<file path="src/rtl/grey_pkg.sv">
// Shared types and widths for the greyscale frame sequencer.
// GREY_WEIGHTED_EN selects weighted arithmetic in grey_px_conv.
package grey_pkg;

    localparam int unsigned CH_W      = 4;
    localparam int unsigned PIX_W     = 12;
    localparam int unsigned GREY_W    = 8;
    localparam int unsigned DEF_IMG_W = 128;
    localparam int unsigned DEF_IMG_H = 128;

    typedef enum logic [1:0] {
        IDLE   = 2'd0,
        ISSUE  = 2'd1,
        DRAIN  = 2'd2,
        FINISH = 2'd3
    } state_t;

endpackage

</file>
<file path="src/rtl/grey_px_conv.sv">
// Combinational 12-bit RGB444 to 8-bit grey conversion.
// GREY_WEIGHTED_EN defined: (r + 2g + b) << 2, otherwise (r + g + b) << 2.
module grey_px_conv
    import grey_pkg::*;
(
    input  logic [PIX_W-1:0]  i_pix,
    output logic [GREY_W-1:0] o_grey
);

    // 6 bits holds the worst-case weighted sum of 60 without overflow.
    localparam int unsigned SUM_W = 6;

    logic [SUM_W-1:0] w_r;
    logic [SUM_W-1:0] w_g;
    logic [SUM_W-1:0] w_b;
    logic [SUM_W-1:0] w_sum;

    assign w_r = SUM_W'(i_pix[3*CH_W-1:2*CH_W]);
    assign w_g = SUM_W'(i_pix[2*CH_W-1:CH_W]);
    assign w_b = SUM_W'(i_pix[CH_W-1:0]);

`ifdef GREY_WEIGHTED_EN
    assign w_sum = w_r + (w_g << 1) + w_b;
`else
    assign w_sum = w_r + w_g + w_b;
`endif

    assign o_grey = {w_sum, 2'b00};

endmodule

</file>
<file path="src/rtl/grey_frame_seq.sv">
// Frame sequencer: streams every source pixel through grey_px_conv into the destination memory.
// Arithmetic variant is chosen by GREY_WEIGHTED_EN (see grey_px_conv).
module grey_frame_seq
    import grey_pkg::*;
#(
    parameter  int unsigned IMG_W  = DEF_IMG_W,
    parameter  int unsigned IMG_H  = DEF_IMG_H,
    parameter  int unsigned RD_LAT = 2,
    localparam int unsigned NPIX   = IMG_W * IMG_H,
    localparam int unsigned ADDR_W = $clog2(NPIX)
) (
    input  logic              clk_100mhz,
    input  logic              sys_rst_n,
    input  logic              start,
    output logic              busy,
    output logic              done,
    output logic [ADDR_W-1:0] rd_addr,
    input  logic [PIX_W-1:0]  rd_data,
    output logic [ADDR_W-1:0] wr_addr,
    output logic [GREY_W-1:0] wr_data,
    output logic              wr_en
);

    localparam logic [ADDR_W-1:0] LAST_ADDR = ADDR_W'(NPIX - 1);

    state_t            r_state;
    logic [RD_LAT-1:0] r_vld;
    logic [ADDR_W-1:0] r_apipe [RD_LAT];
    logic [PIX_W-1:0]  r_pix;
    logic [GREY_W-1:0] w_grey;

    grey_px_conv u_conv (
        .i_pix  (r_pix),
        .o_grey (w_grey)
    );

    // Read-return pipeline: r_pix is captured on the same edge its tag reaches r_vld[RD_LAT-1].
    always_ff @(posedge clk_100mhz or negedge sys_rst_n) begin
        if (!sys_rst_n) begin
            r_vld   <= '0;
            r_pix   <= '0;
            wr_en   <= 1'b0;
            wr_addr <= '0;
            wr_data <= '0;
            for (int unsigned i = 0; i < RD_LAT; i++) begin
                r_apipe[i] <= '0;
            end
        end else begin
            r_vld      <= (r_vld << 1) | RD_LAT'(r_state == ISSUE);
            r_apipe[0] <= rd_addr;
            for (int unsigned i = 1; i < RD_LAT; i++) begin
                r_apipe[i] <= r_apipe[i-1];
            end
            r_pix <= rd_data;
            wr_en <= r_vld[RD_LAT-1];
            if (r_vld[RD_LAT-1]) begin
                wr_addr <= r_apipe[RD_LAT-1];
                wr_data <= w_grey;
            end
        end
    end

    // Frame control FSM; rd_addr holds its last value outside ISSUE.
    always_ff @(posedge clk_100mhz or negedge sys_rst_n) begin
        if (!sys_rst_n) begin
            r_state <= IDLE;
            rd_addr <= '0;
            busy    <= 1'b0;
            done    <= 1'b0;
        end else begin
            done <= 1'b0;
            case (r_state)
                IDLE: begin
                    if (start) begin
                        r_state <= ISSUE;
                        rd_addr <= '0;
                        busy    <= 1'b1;
                    end
                end
                ISSUE: begin
                    if (rd_addr == LAST_ADDR) begin
                        r_state <= DRAIN;
                    end else begin
                        rd_addr <= rd_addr + ADDR_W'(1);
                    end
                end
                DRAIN: begin
                    // Pipeline empty while the final write strobe is out.
                    if ((r_vld == '0) && wr_en) begin
                        r_state <= FINISH;
                        done    <= 1'b1;
                        busy    <= 1'b0;
                    end
                end
                FINISH: begin
                    r_state <= IDLE;
                end
                default: begin
                    r_state <= IDLE;
                end
            endcase
        end
    end

endmodule
</file>
<file path="config.mk">
export PLATFORM = asap7
export DESIGN_NAME = grey_frame_seq
export DESIGN_NICKNAME = d
export VERILOG_FILES = /design/src/rtl/grey_pkg.sv /design/src/rtl/grey_px_conv.sv /design/src/rtl/grey_frame_seq.sv
export SDC_FILE = /design/constraint.sdc
export NUM_CORES = 1
export LEC_CHECK = 0
export BUFFER_PORTS_ARGS = -buffer_cell BUFx4_ASAP7_75t_R
export CAP_MARGIN = 15
export CORE_ASPECT_RATIO = 1.25
export CORE_MARGIN = 1
export CORE_UTILIZATION = 30
export CORNER = TC
export CTS_BUF_LIST = BUFx16f_ASAP7_75t_R
export DETAILED_ROUTE_END_ITERATION = 7
export PLACE_DENSITY = 0.57
export SETUP_SLACK_MARGIN = 30.0
export SLEW_MARGIN = 25
export SYNTH_ARGS = -nofsm -noshare
export SYNTH_HDL_FRONTEND = slang
export SYNTH_SLANG_ARGS = --single-unit
</file>
<file path="constraint.sdc">
# times in ps, capacitances in fF
create_clock -name clk_100mhz -period 295 [get_ports clk_100mhz]
set_input_delay 88.5 -clock clk_100mhz [delete_from_list [all_inputs] [get_ports clk_100mhz]]
set_output_delay 88.5 -clock clk_100mhz [all_outputs]
set_load 5 [all_outputs]
</file>
; ---- Word level (Yosys, flattened, before mapping)
; Index checks and enable logic that the tools add are counted.
; Widths: inputs -> output; s select.
[op_classes]
n_reduce_logical = 8
n_addsub = 3
n_eq_ne = 8
bitwise = 1
n_mux = 12
[ops]
columns = operator, count
row1 = $mux 14, 2
row2 = $pmux 14 s2, 1
row3 = $add 14x1->14 const B, 1
row4 = $eq 14x14->1 const B, 1
row5 = $reduce_and 3->1, 3
row6 = $pmux 2 s4, 1
row7 = $add 6x4->6, 1
row8 = $mux 2, 3
row9 = $ne 2x2->1 const B, 3
row10 = $add 4x4->5, 1
row11 = $eq 2x2->1 const B, 2
row12 = $logic_not 2->1, 2
row13 = $mux 1, 4
row14 = $reduce_bool 2->1, 2
row15 = $eq 2x1->1 const B, 1
row16 = $ne 2x1->1 const B, 1
row17 = $or 2x1->2, 1
row18 = $pmux 1 s2, 1
row19 = $logic_and 1x1->1, 1
[word_totals]
reg_bits = 81
out_inout_bits = 39

; ---- Depth between registers and ports, before layout
; Gate-level depths: netlist of run 1.
[depth]
ltp_word = 4
mapped_depth = 7
depth_no_buf = 6

; ---- By module
; From an unflattened synthesis of run 1, not the netlist that was laid out.
[hier_totals]
cells_unflattened = 305
hier_area_um2 = 50.461
[modules_own_cells]
columns = mod, cells_each, area_each_um2, instances, seq_area_each_um2
row1 = grey_frame_seq, 268, 45.927, 1, 31.464
row2 = grey_px_conv, 37, 4.534, 1, 0.000

; ---- Least setup slack after synthesis of run 1
; No wires, ideal clock.
[synth_path]
path_type = reg2reg
start = register rd_addr[0]
end = register rd_addr[4]
setup_time_ps = 19.6
t_required_ps = 275.4
arrival_time_ps = 270.3
n_path_buf = 3
setup_slack_ps = 5.1
stages_incl_launch_ff = 8
path_cell_list = DFFASRHQNx1 > OR5x1 > BUFx6f > OR4x1 > BUFx6f > OAI21x1 > BUFx6f > AO211x2
[synth_via]
elab_chain_cells = 3
[synth_lines]
columns = element, line
row1 = start: declaration, grey_frame_seq.sv:17  ; output logic [ADDR_W-1:0] rd_addr,
row2 = start signal: assignment, grey_frame_seq.sv:84  ; rd_addr <= rd_addr + ADDR_W'(1);
row3 = $add 14x1->14 / $eq 14x14->1 (equally long branches), "grey_frame_seq.sv:84, grey_frame_seq.sv:81"
row4 = $mux 14 / $ne 2x2->1 (equally long branches), n/a
row5 = $pmux 14 s2 / $reduce_and 3->1 (equally long branches), n/a
; Several ways; a longest one is shown, not always the timed one. The select of a mux whose other input is x is not followed.
; A chain may end at the register's enable or synchronous reset.

; ---- Worst setup path after layout of run 1
[layout_path]
start = register rd_addr[3]
end = register rd_addr[6]
; The elaborated chain is that of the path after synthesis.

==> results of run 1 <==
[kinds of logic (layout without fill, tap and decap cells)]
family,after synthesis,count (layout),share of synthesized area (%)
buffers and inverters,82,177,9.045
flip-flops,81,81,62.66
AND/OR/NAND/NOR,64,64,12.44
AO/OA/AOI/OAI,52,52,12.62
adder cells (fa/ha/maj),5,5,2.083
XOR/XNOR,3,3,0.9819
other,2,83,0.1785
[repair_timing]
action	in CTS	in global routing
pin swaps	7	10
setup buffers	14	10
hold buffers	0	0
gates resized for setup	16	9
endpoints found under the setup margin	29	20
[final cells by class]
class,count,area (um^2),area share [%]
Tie cell,83,3.630,5.428
Tap cell,104,3.033,4.535
Clock inverter,7,0.3937,0.5886
Sequential cell,81,30.71,45.91
Timing Repair Buffer,93,9.185,13.73
Multi-Input combinational cell,124,13.85,20.71
Clock buffer,9,2.887,4.317
Inverter,68,3.193,4.774
[synthesized netlist by cell type (all sizes together), types with 2 or more instances]
| cell type | instances |
|---|---|
| NAND2 | 20 |
| OA22 | 2 |
| AND4 | 9 |
| AND3 | 4 |
| DFFASRHQN | 81 |
| BUF | 14 |
| NOR2 | 5 |
| XOR2 | 2 |
| AO32 | 3 |
| AND2 | 6 |
| OAI21 | 4 |
| OA211 | 3 |
| INV | 68 |
| AOI22 | 2 |
| FA | 5 |
| AO211 | 2 |
| AO21 | 11 |
| OR2 | 5 |
| OA21 | 20 |
| OR3 | 5 |
| OR4 | 6 |
[where the power goes]
part,internal (mW),switching (mW),total (mW)
Combinational,0.140,0.158,0.297
Clock,0.214,0.130,0.344
Sequential,0.338,0.0282,0.366
Total,0.692,0.316,1.01
[per-layer routing]
layer,GRT usage [%],vias up
M7,0,-
M6,0,0
M5,2.308,0
M3,9.953,135
M2,9.597,1693
M1,-,1156
M4,1.705,43
[worst max-delay path, cell delays in order (launching register included)]
cell and delay (ps):
DFFASRHQNx1 72, OR5x1 59, OR4x1 44, BUFx3 26
OA221x2 37, OAI21x1 12
[flip-flops by register name (all words and copies together), names as in the netlist]
register and count:
wr_addr 14, done 1, r_state 2, wr_data 6
r_pix 12, rd_addr 14, busy 1, wr_en 1
r_apipe 28, r_vld 2
[final timing paths]
path | startpoint | endpoint | slack, ps | cells past startpoint
max in group asynchronous | sys_rst_n | r_vld[0] | 158 | 2
setup / recovery | rd_addr[3] | rd_addr[6] | 23 | 5
min in group asynchronous | sys_rst_n | r_pix[8] | 51 | 1
hold / removal | r_apipe[15] | r_apipe[1] | 44 | 1
setup reg to reg | rd_addr[3] | rd_addr[6] | 23 | 5
hold reg to reg | r_apipe[15] | r_apipe[1] | 44 | 1
==> metrics.cfg, run 1 <==
[routing]
routed_wl_um=829
wl_m3_um=433
top_layer=M5
wl_m4_um=54
wire_per_inst_um=1.457
m2_length_um=294
vias=3027
viasPerCell=5.320
drc=0
drtAntennaViolNets=0
drt_first_iter_violations=82
dr.pass1.iters=4

[timing]
setup_tns_ps=0
period_needed_ps=272.2
holdWs_ps=43.76
skew_ps=3.511
fmax_mhz=3673
maxSlewHeadroom_pct=68.03
min_period_over_period_pct=92.29
setup_ws_ps=22.75
hold_violations=0
final-max-slew-violation-count=0
worst_pin_slew_ps=102.3
rsz0062_at_grt=yes
setup_viol=0

[global_route]
grt_pass1_vias=2827
gr-usage-all-layers_pct=4.805
grt_max_degree=33
grt_pass1_wl_um=1314
grt_overflow=0

[finish]
fin_util_pct=41.81
num_antenna_cells=0
area_delta_synth_final_pct=36.48
final_area_um2=66.88
fin_nets=480
drive_above_1_share_pct=37.42
layout_common_cells=81 x DFFASRHQNx1, 81 x TIEHIx1, 57 x INVx1
final_cell_count_no_fill=569
n_fill_cell=806

[floorplanning]
die_y_um=16.29
fp.dieArea_um2=218.8
dieWidth_um=13.43
pin_count=54
core_um2=160.0
num_rows=52
start_util_pct=30.63

[clock_network]
cts.sinks=81
cts_root_buf=BUFx16f
numCtsBuffers=9
cts_max_level=3
clock_latency_ps=47
cts_tree=built
clk_path_buf_depth=2
path_clk_slew_ps=10

[place]
place_inst=529
place_area_um2=60.99
dp_slack_ps=-7.278
dp_hpwl_um=609.4
gp_congestion=0.5201
port_buffers=51

[setup_path]
critPathLaunchType=flop
critPathMaxFanout=5
critPathKind=reg2reg
crit_path_end_kind=flop
crit_required_ps=323
arrival_ps=300

[logic_synthesis]
avgSynthCellArea_um2=0.1696
netlist_area_um2=49.00
synthCells=289
yosysTopAreaCellShare_pct=62.66
synth_area_leader_cell=DFFASRHQNx1
synth.area.top_cells=DFFASRHQNx1 63%, INVx1 6.0%, OA21x2 4.2%, NAND2x1 3.6%, FAx1 2.1%
synthFlopType=DFFASRHQNx1
ys_types=40
synth_seq_cells=81
ys_async_sr_fraction_pct=100.0
yosysWarnings=1
yosysSeqAreaShare_pct=62.66

[job]
cap_viol_max_count=0

[pwr]
power_mw=1.007
vdd_ir_drop_max_mv=3.670
power_density_nw_per_um2=15060
p_leak_nw=49.66

[outcome]
status=finished, final reports clean

[min_path]
min_path_type=reg2reg

(Power assumes the default switching activity.)
==> run 2: changes to the inputs <==
--- a/config.mk
+++ b/config.mk
@@ -12,8 +12,8 @@
 export CORE_UTILIZATION = 30
 export CORNER = TC
 export CTS_BUF_LIST = BUFx16f_ASAP7_75t_R
+export CTS_CLUSTER_SIZE = 20
 export DETAILED_ROUTE_END_ITERATION = 7
-export PLACE_DENSITY = 0.57
 export SETUP_SLACK_MARGIN = 30.0
 export SLEW_MARGIN = 25
 export SYNTH_ARGS = -nofsm -noshare
==> metrics.cfg, run 2 (synthesized netlist as in run 1, its figures left out) <==
[outcome]
status=finished, final reports clean

[routing]
wire_per_inst_um=1.444  ; -0.86%
drc=0  ; unchanged
dr.pass1.iters=4  ; unchanged
drt_first_iter_violations=114  ; +39%
viasPerCell=5.312  ; -0.14%
drtAntennaViolNets=0  ; unchanged
vias=3012  ; -0.50%
routed_wl_um=819  ; -1.2%

[timing]
hold_violations=0  ; unchanged
setup_viol=0  ; unchanged
skew_ps=3.356  ; -0.1543 ps
rsz0062_at_grt=yes
setup_tns_ps=0  ; unchanged
setup_ws_ps=29.29  ; +6.537 ps
worst_pin_slew_ps=112.1  ; +9.753 ps
fmax_mhz=3763  ; +2.5%
maxSlewHeadroom_pct=64.98  ; -3.0 points
min_period_over_period_pct=90.07  ; -2.2 points
final-max-slew-violation-count=0  ; unchanged
period_needed_ps=265.7  ; -6.537 ps

[min_path]
hold_start=r_apipe[23]
min_to=r_apipe[9]
whs_path_depth=1  ; unchanged
min_path_type=reg2reg

[setup_path]
arrival_ps=293  ; -7 ps
crit_path_end_kind=flop
critPathLaunchType=flop
critPathMaxFanout=9  ; +4
rrSetupSlack_ps=29  ; +7 ps
r2r-start=rd_addr[3]
worstRegToRegCells=5  ; unchanged
critPathKind=reg2reg
crit_required_ps=322  ; about the same
worstReg2RegEnd=rd_addr[13]

[pwr]
p_leak_nw=49.27  ; -0.77%
power_density_nw_per_um2=15280  ; +1.4%
vdd_ir_drop_max_mv=3.751  ; +2.2%

[global_route]
gr-usage-all-layers_pct=4.820  ; +0.016 points
grt_pass1_vias=2868  ; +1.5%
grt_pass1_wl_um=1342  ; +2.1%
grt_max_degree=39  ; +18%
grt_overflow=0  ; unchanged

[place]
port_buffers=51  ; unchanged
gp_congestion=0.5147  ; -1.0%
dp_slack_ps=-9.912  ; -2.633 ps
dp_hpwl_um=614  ; +0.75%

[floorplanning]
start_util_pct=30.63  ; unchanged
core_um2=160.0  ; unchanged
num_rows=52  ; unchanged
die_y_um=16.29  ; unchanged
fp.dieArea_um2=218.8  ; unchanged
pin_count=54  ; unchanged
dieWidth_um=13.43  ; unchanged

[clock_network]
clk_path_buf_depth=2  ; unchanged
cts.sinks=81  ; unchanged
clock_latency_ps=47  ; about the same
cts_root_buf=BUFx16f
holdBufCountCts=0  ; unchanged
cts_max_level=3  ; unchanged
cts_tree=built
path_clk_slew_ps=11  ; about the same
numCtsBuffers=9  ; unchanged

[finish]
layout_common_cells=81 x DFFASRHQNx1, 81 x TIEHIx1, 55 x INVx1
num_antenna_cells=0  ; unchanged
largest_register_ffs=28  ; unchanged
drive_above_1_share_pct=37.37  ; -0.054 points
regMostFlops=r_apipe
area_delta_synth_final_pct=36.24
fin_nets=478  ; -0.42%
largestRegisters=r_apipe (28), rd_addr (14), wr_addr (14)

[job]
cap_viol_max_count=0  ; unchanged

==> run 2: changes by cell type in the layout (fill, tap and decap cells not counted) <==
cell and delta:
NAND2x2 -1, INVx5 +1, BUFx4 +1, INVx1 -2, BUFx4f -2, NAND2x1 +1
BUFx3 -1, INVx2 -1, INVx6 +1, INVx4 +1
==> run 2: worst max path at each step <==
stage                     startpoint          end  slack, ps
after floorplan             r_pix[5]   wr_data[5]          6
after global placement      r_pix[6]   wr_data[6]          2
after detailed placement    r_pix[6]   wr_data[6]        -10
after CTS                 rd_addr[2]  rd_addr[13]         24
after global routing      rd_addr[3]  rd_addr[13]         24
final                     rd_addr[3]  rd_addr[13]         29
==> run 2: layer usage <==
layer  share of wire, %  wire length, um  track usage [%]
M3                   52              425            10.12
M2                   35              290            9.419
M5                  5.6               46            2.138
M6                    0                0                0
M4                  7.0               57            1.925
M7                    0                0                0
==> run 2: final cells by class <==
class,count,area [um^2]
fill,801,93.21
tie,83,3.630
clock buffer,9,2.887
sequential,81,30.71
clock inverter,7,0.5540
timing repair buffer,91,8.967
tap,104,3.033
inverter,68,3.193
multi-input combinational,124,13.79
==> run 2: stage by stage <==
stage | power [mW] | std cells | hold slack (ps) | area [um^2] | utilization (%)
final | 1.020 | 567 | 43.77 | 66.76 | 41.73
after global routing | 1.052 | 567 | 44.91 | 66.76 | 41.73
after CTS | 1.016 | 560 | 43.51 | 66.02 | 41.27
after detailed placement | 0.6430 | 532 | 47.24 | 61.31 | 38.32
after global placement | 0.6401 | 532 | 47.04 | 61.31 | 38.32
after floorplan | 0.5500 | 370 | 46.63 | 52.56 | -
==> run 2: critical path, stage by stage (launching register included) <==
cell,delay [ps]
DFFASRHQNx1,71
OR5x1,55
BUFx3,32
OR3x1,38
OR3x1,35
AOI22x1,14
==> run 2: what timing repair did <==
| action | in CTS | in global routing |
|---|---|---|
| resized for setup | 15 | 7 |
| endpoints found under the setup margin | 19 | 16 |
| setup buffers | 12 | 7 |
| cloned | 0 | 0 |
| pin swaps | 4 | 6 |
==> run 2: power by group <==
group / switching [mW] / total (mW) / leakage (nW) / internal, mW
combinational: 0.157 / 0.297 / 30.7 / 0.140
clock: 0.138 / 0.357 / 5.22 / 0.219
sequential: 0.0283 / 0.366 / 13.3 / 0.338
==> run 3: changes to the inputs <==
--- a/config.mk
+++ b/config.mk
@@ -7,6 +7,8 @@
 export LEC_CHECK = 0
 export BUFFER_PORTS_ARGS = -buffer_cell BUFx4_ASAP7_75t_R
 export CAP_MARGIN = 15
+export CELL_PAD_IN_SITES_DETAIL_PLACEMENT = 0
+export CELL_PAD_IN_SITES_GLOBAL_PLACEMENT = 1
 export CORE_ASPECT_RATIO = 1.25
 export CORE_MARGIN = 1
 export CORE_UTILIZATION = 30
@@ -14,6 +16,7 @@
 export CTS_BUF_LIST = BUFx16f_ASAP7_75t_R
 export CTS_CLUSTER_SIZE = 20
 export DETAILED_ROUTE_END_ITERATION = 7
+export PLACE_DENSITY_LB_ADDON = 0.1
 export SETUP_SLACK_MARGIN = 30.0
 export SLEW_MARGIN = 25
 export SYNTH_ARGS = -nofsm -noshare
==> metrics.cfg, run 3 (synthesized netlist as in run 1, its figures left out) <==
[floorplanning]
start_util_pct=30.63  ; unchanged
pin_count=54  ; unchanged
dieWidth_um=13.43  ; unchanged
num_rows=52  ; unchanged
core_um2=160.0  ; unchanged
fp.dieArea_um2=218.8  ; unchanged
die_y_um=16.29  ; unchanged

[timing]
fmax_mhz=3716  ; -1.3%
final-max-slew-violation-count=0  ; unchanged
rsz0062_at_grt=yes
setup_tns_ps=0  ; unchanged
worst_pin_slew_ps=106.4  ; -5.716 ps
setup_ws_ps=25.88  ; -3.409 ps
min_period_over_period_pct=91.23  ; +1.2 points
hold_violations=0  ; unchanged
skew_ps=3.488  ; +0.1312 ps
maxSlewHeadroom_pct=66.76  ; +1.8 points
holdWs_ps=44.93  ; +1.154 ps
setup_viol=0  ; unchanged
period_needed_ps=269.1  ; +3.409 ps

[place]
gp_congestion=0.4987  ; -3.1%
port_buffers=51  ; unchanged
dp_slack_ps=-9.639  ; +0.2724 ps
dp_hpwl_um=619.6  ; +0.91%

[clock_network]
cts_max_level=3  ; unchanged
clk_path_buf_depth=2  ; unchanged
cts_root_buf=BUFx16f
cts_tree=built
clock_latency_ps=47  ; about the same
numCtsBuffers=9  ; unchanged
path_clk_slew_ps=11  ; about the same
cts.sinks=81  ; unchanged

[global_route]
use_m4_pct=1.760  ; -0.16 points
grt_overflow=0  ; unchanged
grtUsagem2_pct=10.60  ; +1.2 points
busiest_layer=M2
grt_pass1_vias=2886  ; +0.63%
gr-usage-all-layers_pct=5.021  ; +0.20 points
grt_max_degree=39  ; unchanged
use_m3_pct=9.604  ; -0.52 points
grt_pass1_wl_um=1371  ; +2.2%

[finish]
layout_common_cells=81 x DFFASRHQNx1, 81 x TIEHIx1, 60 x INVx1
largest_register_ffs=28  ; unchanged
area_delta_synth_final_pct=35.97
fin_nets=477  ; -0.21%
largestRegisters=r_apipe (28), rd_addr (14), wr_addr (14)
num_antenna_cells=0  ; unchanged
regMostFlops=r_apipe
drive_above_1_share_pct=36.09  ; -1.3 points
fin_util_pct=41.65  ; -0.082 points

[routing]
dr.pass1.iters=3  ; -1
drtAntennaViolNets=0  ; unchanged
drc=0  ; unchanged
viasPerCell=5.340  ; +0.53%
drt_first_iter_violations=101  ; -11%
vias=3012  ; unchanged
routed_wl_um=848  ; +3.5%
wire_per_inst_um=1.504  ; +4.1%

[setup_path]
crit_path_end_kind=flop
crit_required_ps=321  ; about the same
critPathMaxFanout=5  ; -4
arrival_ps=296  ; +3 ps
critPathLaunchType=flop
critPathKind=reg2reg

[outcome]
status=finished, final reports clean

[min_path]
min_path_type=reg2reg

[job]
cap_viol_max_count=0  ; unchanged

[pwr]
vdd_ir_drop_max_mv=3.864  ; +3.0%
power_mw=1.007  ; -1.3%
p_leak_nw=49.16  ; -0.22%
power_density_nw_per_um2=15110  ; -1.1%

[run 3: worst max-delay path: stages, from the launching register on]
cell and delay (ps):
DFFASRHQNx1 71, OR5x1 58, OR4x1 43, BUFx3 26, OA221x2 37, OAI21x1 12
[run 3: what timing repair did]
item,CTS,global route
hold buffers,0,0
gates resized for setup,18,9
endpoints found under the setup margin,29,24
pin swaps,6,14
setup buffers,14,7
[run 3: power breakdown]
part | internal [mW] | switching, mW | total, mW
registers | 0.338 | 0.0285 | 0.367
logic | 0.147 | 0.158 | 0.305
clock network | 0.212 | 0.123 | 0.335
[run 3: layout make-up]
cell class                 count  area, um^2
fill                         841       93.34
tap                          104       3.033
tie                           83       3.630
multi-input combinational    124       13.85
timing repair buffer          90       9.127
inverter                      68       3.164
clock inverter                 5      0.2333
clock buffer                   9       2.887
sequential                    81       30.71
[run 3: worst paths after layout]
check,cells after the start,from,slack [ps],endpoint
setup / recovery,5,rd_addr[2],26,rd_addr[6]
hold / removal,1,r_apipe[26],45,r_apipe[12]
setup reg to reg,5,rd_addr[2],26,rd_addr[6]
hold reg to reg,1,r_apipe[26],45,r_apipe[12]
max in group asynchronous,2,sys_rst_n,155,r_pix[7]
min in group asynchronous,1,sys_rst_n,60,wr_addr[2]
[run 3: layer usage]
metal	up-vias	routed length, um	part of all wire [%]
M1	1148	-	-
M6	0	0	0
M2	1711	334	39
M5	0	50	5.9
M3	110	412	49
M7	-	0	0
M4	43	52	6.1
[run 3: stage by stage]
stage | cell area (um^2) | std cells
5_1_grt | 66.63 | 564
3_3_place_gp | 61.05 | 529
6_report | 66.63 | 564
3_5_place_dp | 61.05 | 529
4_1_cts | 65.73 | 557
2_1_floorplan | 52.56 | 370
